`src/rtl/bin2bcd_ctrl.sv`:
```
// bin2bcd_ctrl: sequential double-dabble binary-to-BCD converter.
// One shift-add-3 iteration per clock, valid/ready handshakes on both sides,
// one conversion in flight at a time.
// Optional macro BIN2BCD_CTRL_CNT_EN adds the 16-bit conv_cnt output that
// counts completed output handshakes.
module bin2bcd_ctrl #(
    parameter int unsigned BIN_W  = 8,
    parameter int unsigned DIGITS = 3
) (
    input  logic                  clk,
    input  logic                  rst_n,
    input  logic                  in_valid,
    output logic                  in_ready,
    input  logic [BIN_W-1:0]      bin_in,
    output logic                  out_valid,
    input  logic                  out_ready,
    output logic [4*DIGITS-1:0]   bcd_out,
`ifdef BIN2BCD_CTRL_CNT_EN
    output logic [15:0]           conv_cnt,
`endif
    output logic                  busy
);

    localparam int unsigned BCD_W = 4 * DIGITS;
    localparam int unsigned SH_W  = BCD_W + BIN_W;
    localparam int unsigned CNT_W = $clog2(BIN_W + 1);

    typedef enum logic [1:0] {
        S_IDLE  = 2'd0,
        S_SHIFT = 2'd1,
        S_DONE  = 2'd2
    } state_t;

    state_t             r_state;
    state_t             w_state_nxt;
    logic [SH_W-1:0]    r_sh;
    logic [SH_W-1:0]    w_sh_nxt;
    logic [CNT_W-1:0]   r_cnt;
    logic [CNT_W-1:0]   w_cnt_nxt;
    logic [BCD_W-1:0]   r_bcd;
    logic [BCD_W-1:0]   w_bcd_nxt;
    logic               r_in_ready;
    logic               r_out_valid;
    logic               r_busy;
    logic [BCD_W-1:0]   w_adj;
    logic [SH_W-1:0]    w_shifted;

    // Add-3 correction on every pre-shift digit that is 5 or more, then shift.
    always_comb begin
        w_adj = r_sh[SH_W-1 -: BCD_W];
        for (int d = 0; d < int'(DIGITS); d++) begin
            if (w_adj[4*d +: 4] >= 4'd5) begin
                w_adj[4*d +: 4] = w_adj[4*d +: 4] + 4'd3;
            end
        end
        w_shifted = {w_adj, r_sh[BIN_W-1:0]} << 1;
    end

    // Next-state and datapath update.
    always_comb begin
        w_state_nxt = r_state;
        w_sh_nxt    = r_sh;
        w_cnt_nxt   = r_cnt;
        w_bcd_nxt   = r_bcd;
        case (r_state)
            S_IDLE: begin
                if (in_valid) begin
                    w_sh_nxt    = {BCD_W'(0), bin_in};
                    w_cnt_nxt   = CNT_W'(0);
                    w_state_nxt = S_SHIFT;
                end
            end
            S_SHIFT: begin
                w_sh_nxt  = w_shifted;
                w_cnt_nxt = r_cnt + CNT_W'(1);
                if (r_cnt == CNT_W'(BIN_W - 1)) begin
                    w_bcd_nxt   = w_shifted[SH_W-1 -: BCD_W];
                    w_state_nxt = S_DONE;
                end
            end
            S_DONE: begin
                if (out_ready) begin
                    w_state_nxt = S_IDLE;
                end
            end
            default: begin
                w_state_nxt = S_IDLE;
            end
        endcase
    end

    // State, datapath and registered status outputs.
    always_ff @(posedge clk) begin
        if (!rst_n) begin
            r_state     <= S_IDLE;
            r_sh        <= '0;
            r_cnt       <= '0;
            r_bcd       <= '0;
            r_in_ready  <= 1'b1;
            r_out_valid <= 1'b0;
            r_busy      <= 1'b0;
        end else begin
            r_state     <= w_state_nxt;
            r_sh        <= w_sh_nxt;
            r_cnt       <= w_cnt_nxt;
            r_bcd       <= w_bcd_nxt;
            r_in_ready  <= (w_state_nxt == S_IDLE);
            r_out_valid <= (w_state_nxt == S_DONE);
            r_busy      <= (w_state_nxt == S_SHIFT);
        end
    end

    assign in_ready  = r_in_ready;
    assign out_valid = r_out_valid;
    assign busy      = r_busy;
    assign bcd_out   = r_bcd;

`ifdef BIN2BCD_CTRL_CNT_EN
    logic [15:0] r_conv_cnt;

    // Count completed output handshakes; wraps naturally at 16 bits.
    always_ff @(posedge clk) begin
        if (!rst_n) begin
            r_conv_cnt <= '0;
        end else if (r_state == S_DONE && out_ready) begin
            r_conv_cnt <= r_conv_cnt + 16'd1;
        end
    end

    assign conv_cnt = r_conv_cnt;
`endif

endmodule

```
`config.mk`:
```
export PLATFORM = ihp-sg13g2
export DESIGN_NAME = bin2bcd_ctrl
export DESIGN_NICKNAME = d
export VERILOG_FILES = /design/src/rtl/bin2bcd_ctrl.sv
export SDC_FILE = /design/constraint.sdc
export NUM_CORES = 1
export LEC_CHECK = 0
export ABC_AREA = 1
export BUFFER_PORTS_ARGS = -buffer_cell sg13g2_buf_2
export CORE_ASPECT_RATIO = 1.25
export CORE_MARGIN = 25
export CORE_UTILIZATION = 51
export CTS_CLUSTER_DIAMETER = 60
export DETAILED_ROUTE_END_ITERATION = 7
export PLACE_DENSITY_LB_ADDON = 0.15
export SLEW_MARGIN = 20
export SYNTH_ARGS = -nofsm -noshare
export SYNTH_HDL_FRONTEND = slang
export SYNTH_SLANG_ARGS = --single-unit
```
`constraint.sdc`:
```
create_clock -name clk -period 0.82 [get_ports clk]
set_input_delay 0.041 -clock clk [delete_from_list [all_inputs] [get_ports clk]]
set_output_delay 0.041 -clock clk [all_outputs]
set_load 0.01 [all_outputs]
```
==> results_dict.tcl <==
set metrics [dict create \
    tightestPinTransition_ps 236 \
    cts_tree "done" \
    fillers 342 \
    start_util 0.531 \
    netlist_instances 231 \
    worstPathCellList "nand2_2 > nor2_2 > nand2_2 > nor2_2 > buf_4 > nand2_2 > a21oi_2" \
    synth_seq_area_share 0.533 \
    first_pass_iters 4 \
    drt_iter0_drc 127 \
    drc 0 \
    outcome "finished with violations" \
    finalCritPeriodShare 1.14 \
    floorplan.core_area_sq_um 6750 \
    antenna_cells 0 \
    critical-path-max-stage-delay_ps 200 \
    ys_types 23 \
    grt_pass1_vias 1799 \
    power.density_nw_per_um2 792 \
    synth_flop_cell "dfrbpq_1" \
    violations "setup timing" \
    worst_slack_ps -119 \
    drv_fanout 0 \
    htreeDepth 3 \
    cts-root-buf "buf_4" \
    fin_skew_ps 6.53 \
    crit_path_start_kind "flop" \
    clock-sinks 39 \
    crit_path_end "bcd_out[9]" \
    rsz0062_at_grt "yes" \
    wl_metal2_mm 4.17 \
    worst_setup_path_end_kind "flop" \
    crit_fanout 5 \
    fin_cells 350 \
    port_buffers 26 \
    slew_violations 0 \
    grt_max_degree 9 \
    totalWireLength_mm 6.78 \
    numCtsBuffers 9 \
    grt_pass1_wl_mm 10.6 \
    die_x_microns 125 \
    yosys-top-cells-area "dfrbpq_1, nand2_1, a21oi_1" \
    pin_count 27 \
    cts_buffer_depth 2 \
    detail-route-antenna-nets 0 \
    grt-ovfl-total 0 \
    n_tap_cell 0 \
    area_delta_synth_final_pct 36.1 \
    crit_path_start "r_cnt[1]" \
    hold_class "input pin to flop" \
    yosys_warnings 1 \
    timing_hold_violations_final 0 \
    worstPathArrival_ps 1030 \
    wl_per_cell_microns 19.4 \
    globalplace.congestion 0.493 \
    r2r_slack_ps -120 \
    dp_hpwl_mm 4.92 \
    fp.dieH_microns 144 \
    drv_cap 0 \
    reg2reg_to "bcd_out[9]" \
    setup_viol 27 \
    worst_path_most_repeated_cell "nand2_2" \
    num_rows 24 \
    fin_setup_tns_ps -1690 \
    ys_ff_latch 39 \
    vias 1736 \
    synthMostInstantiatedCell "nand2_1" \
    critical_path_buf_inv_count 1 \
    critPathTopFamily "simple AND/OR/NAND/NOR gates" \
    syn_area_per_cell_sq_um 15.5 \
    reg2reg_depth 7 \
    drt-vias-per-instance 4.96 \
    critPathRequiredTime_ps 920 \
    nNetsFinal 358 \
    fin_crit_ps 939 \
    wl_metal4_microns 135 \
    path_depth 7 \
    wl_metal3_mm 2.48 \
    clock_latency_ps 230 \
    power_leakage_nw 144 \
    grt_usage 0.0545 \
    slowest_stage "dfrbpq_2" \
    crit_type "flop to flop" \
    clk_pin_slew_worst_paths_ps 50 \
    die_area_sq_um 18000 \
    fmax_mhz 1070 \
    synth_top_cell_by_area "dfrbpq_1" \
    reg2reg_from "r_cnt[1]" \
    dp_cells 325 \
    synth_top_area_share 0.533 \
    vdd_drop_max_uv 9650 \
    max_slew_margin 0.906 \
    drive_above_1_share 0.343 \
    antenna_found_initial 0 \
    syn_area_sq_um 3590 \
    netlist_top_cells_count "nand2_1, dfrbpq_1, a21oi_1, o21ai_1, inv_1" \
]
area by class of cell:
| cell class | instances | area (sq um) | area share |
|---|---|---|---|
| tie cells | 39 | 283 | 0.0580 |
| inverters | 21 | 138 | 0.0283 |
| repair buffers | 78 | 844 | 0.173 |
| clock inverters | 1 | 5.44 | 0.00112 |
| clock buffers | 14 | 167 | 0.0342 |
| multi-input cells | 158 | 1520 | 0.312 |
| flip-flops and latches | 39 | 1920 | 0.394 |
worst register-to-register path, delay by kind of cell (launching register included):
family                 cells  stage delay [ps]
AND/OR/NAND/NOR            5              390
flip-flops                 1              200
buffers and inverters      1              160
AO/OA/AOI/OAI              1               60
metrics by stage:
stage | util | setup slack [ps] | power, mW | instance area (sq um) | hold WS, ps
3_3_place_gp | 0.643 | -97.5 | 2.88 | 4340 | 228
3_5_place_dp | 0.643 | -104 | 2.89 | 4340 | 227
4_1_cts | 0.702 | -106 | 3.85 | 4740 | 21.8
5_1_grt | 0.723 | -168 | 4.00 | 4880 | 29.6
6_report | 0.723 | -119 | 3.87 | 4880 | 29.1
2_1_floorplan | - | -58.2 | 2.81 | 3890 | 155
sequential cells by signal (all words and copies together), names as in the netlist:
name,count
r_state,1
r_sh,20
bcd_out,12
r_cnt,4
busy,1
in_ready,1
per-layer routing:
metal / global-route usage / share of wire
Metal2: 0.158 / 0.61
Metal4: 0.00134 / 0.020
Metal3: 0.0713 / 0.37
Metal5: 0 / 0
layout by cell type (no fill, tap or decap):
| master | Yosys | final |
|---|---|---|
| and2_1 | 1 | 1 |
| inv_4 | 1 | 2 |
| dfrbpq_2 | 0 | 6 |
| inv_1 | 18 | 13 |
| o21ai_1 | 25 | 25 |
| a21oi_2 | 8 | 12 |
| a22oi_1 | 1 | 1 |
| inv_2 | 2 | 7 |
| a21oi_1 | 25 | 21 |
| nand3_1 | 2 | 2 |
| nor2_1 | 11 | 7 |
| nand2b_1 | 8 | 8 |
| nor2_2 | 2 | 6 |
| nor3_1 | 2 | 2 |
| buf_1 | 5 | 36 |
| buf_2 | 3 | 31 |
| dlygate4sd3_1 | 0 | 1 |
| dfrbpq_1 | 39 | 33 |
| nand2_1 | 57 | 35 |
| nor2b_1 | 1 | 1 |
| buf_16 | 0 | 1 |
| buf_8 | 2 | 8 |
| tiehi | 1 | 39 |
| xnor2_1 | 5 | 5 |
| buf_4 | 2 | 15 |
| nand2_2 | 10 | 32 |
power breakdown:
group | total (mW) | switching, mW | internal (mW)
Clock | 0.928 | 0.454 | 0.474
Combinational | 0.293 | 0.152 | 0.141
Sequential | 2.64 | 0.0193 | 2.63
Total | 3.87 | 0.625 | 3.24
what timing repair did:
item,CTS,global route
setup buffers,6,3
resized for setup,32,25
hold buffers,1,0
pin swaps,18,7
endpoints found under the hold margin,1,0
setup endpoints to repair,37,39
worst min-delay path by stage:
| stage | start | endpoint | slack [ps] | cells past startpoint |
|---|---|---|---|---|
| finish | rst_n | r_cnt[0] | 30 | 3 |
| global route | rst_n | r_cnt[2] | 30 | 3 |
| CTS | out_ready | r_state[1] | 20 | 3 |
| detailed placement | bin_in[0] | r_sh[0] | 230 | 3 |
| global placement | bin_in[0] | r_sh[0] | 230 | 3 |
| floorplan | bin_in[0] | r_sh[0] | 150 | 2 |
kinds of logic after synthesis:
logic type             after synthesis  synth area share
AND/OR/NAND/NOR                     94             0.210
AO/OA/AOI/OAI                       59             0.162
flip-flops                          39             0.533
buffers and inverters               33            0.0734
XOR/XNOR                             5            0.0202
other                                1           0.00202
Power figures use the tool's default switching activity.
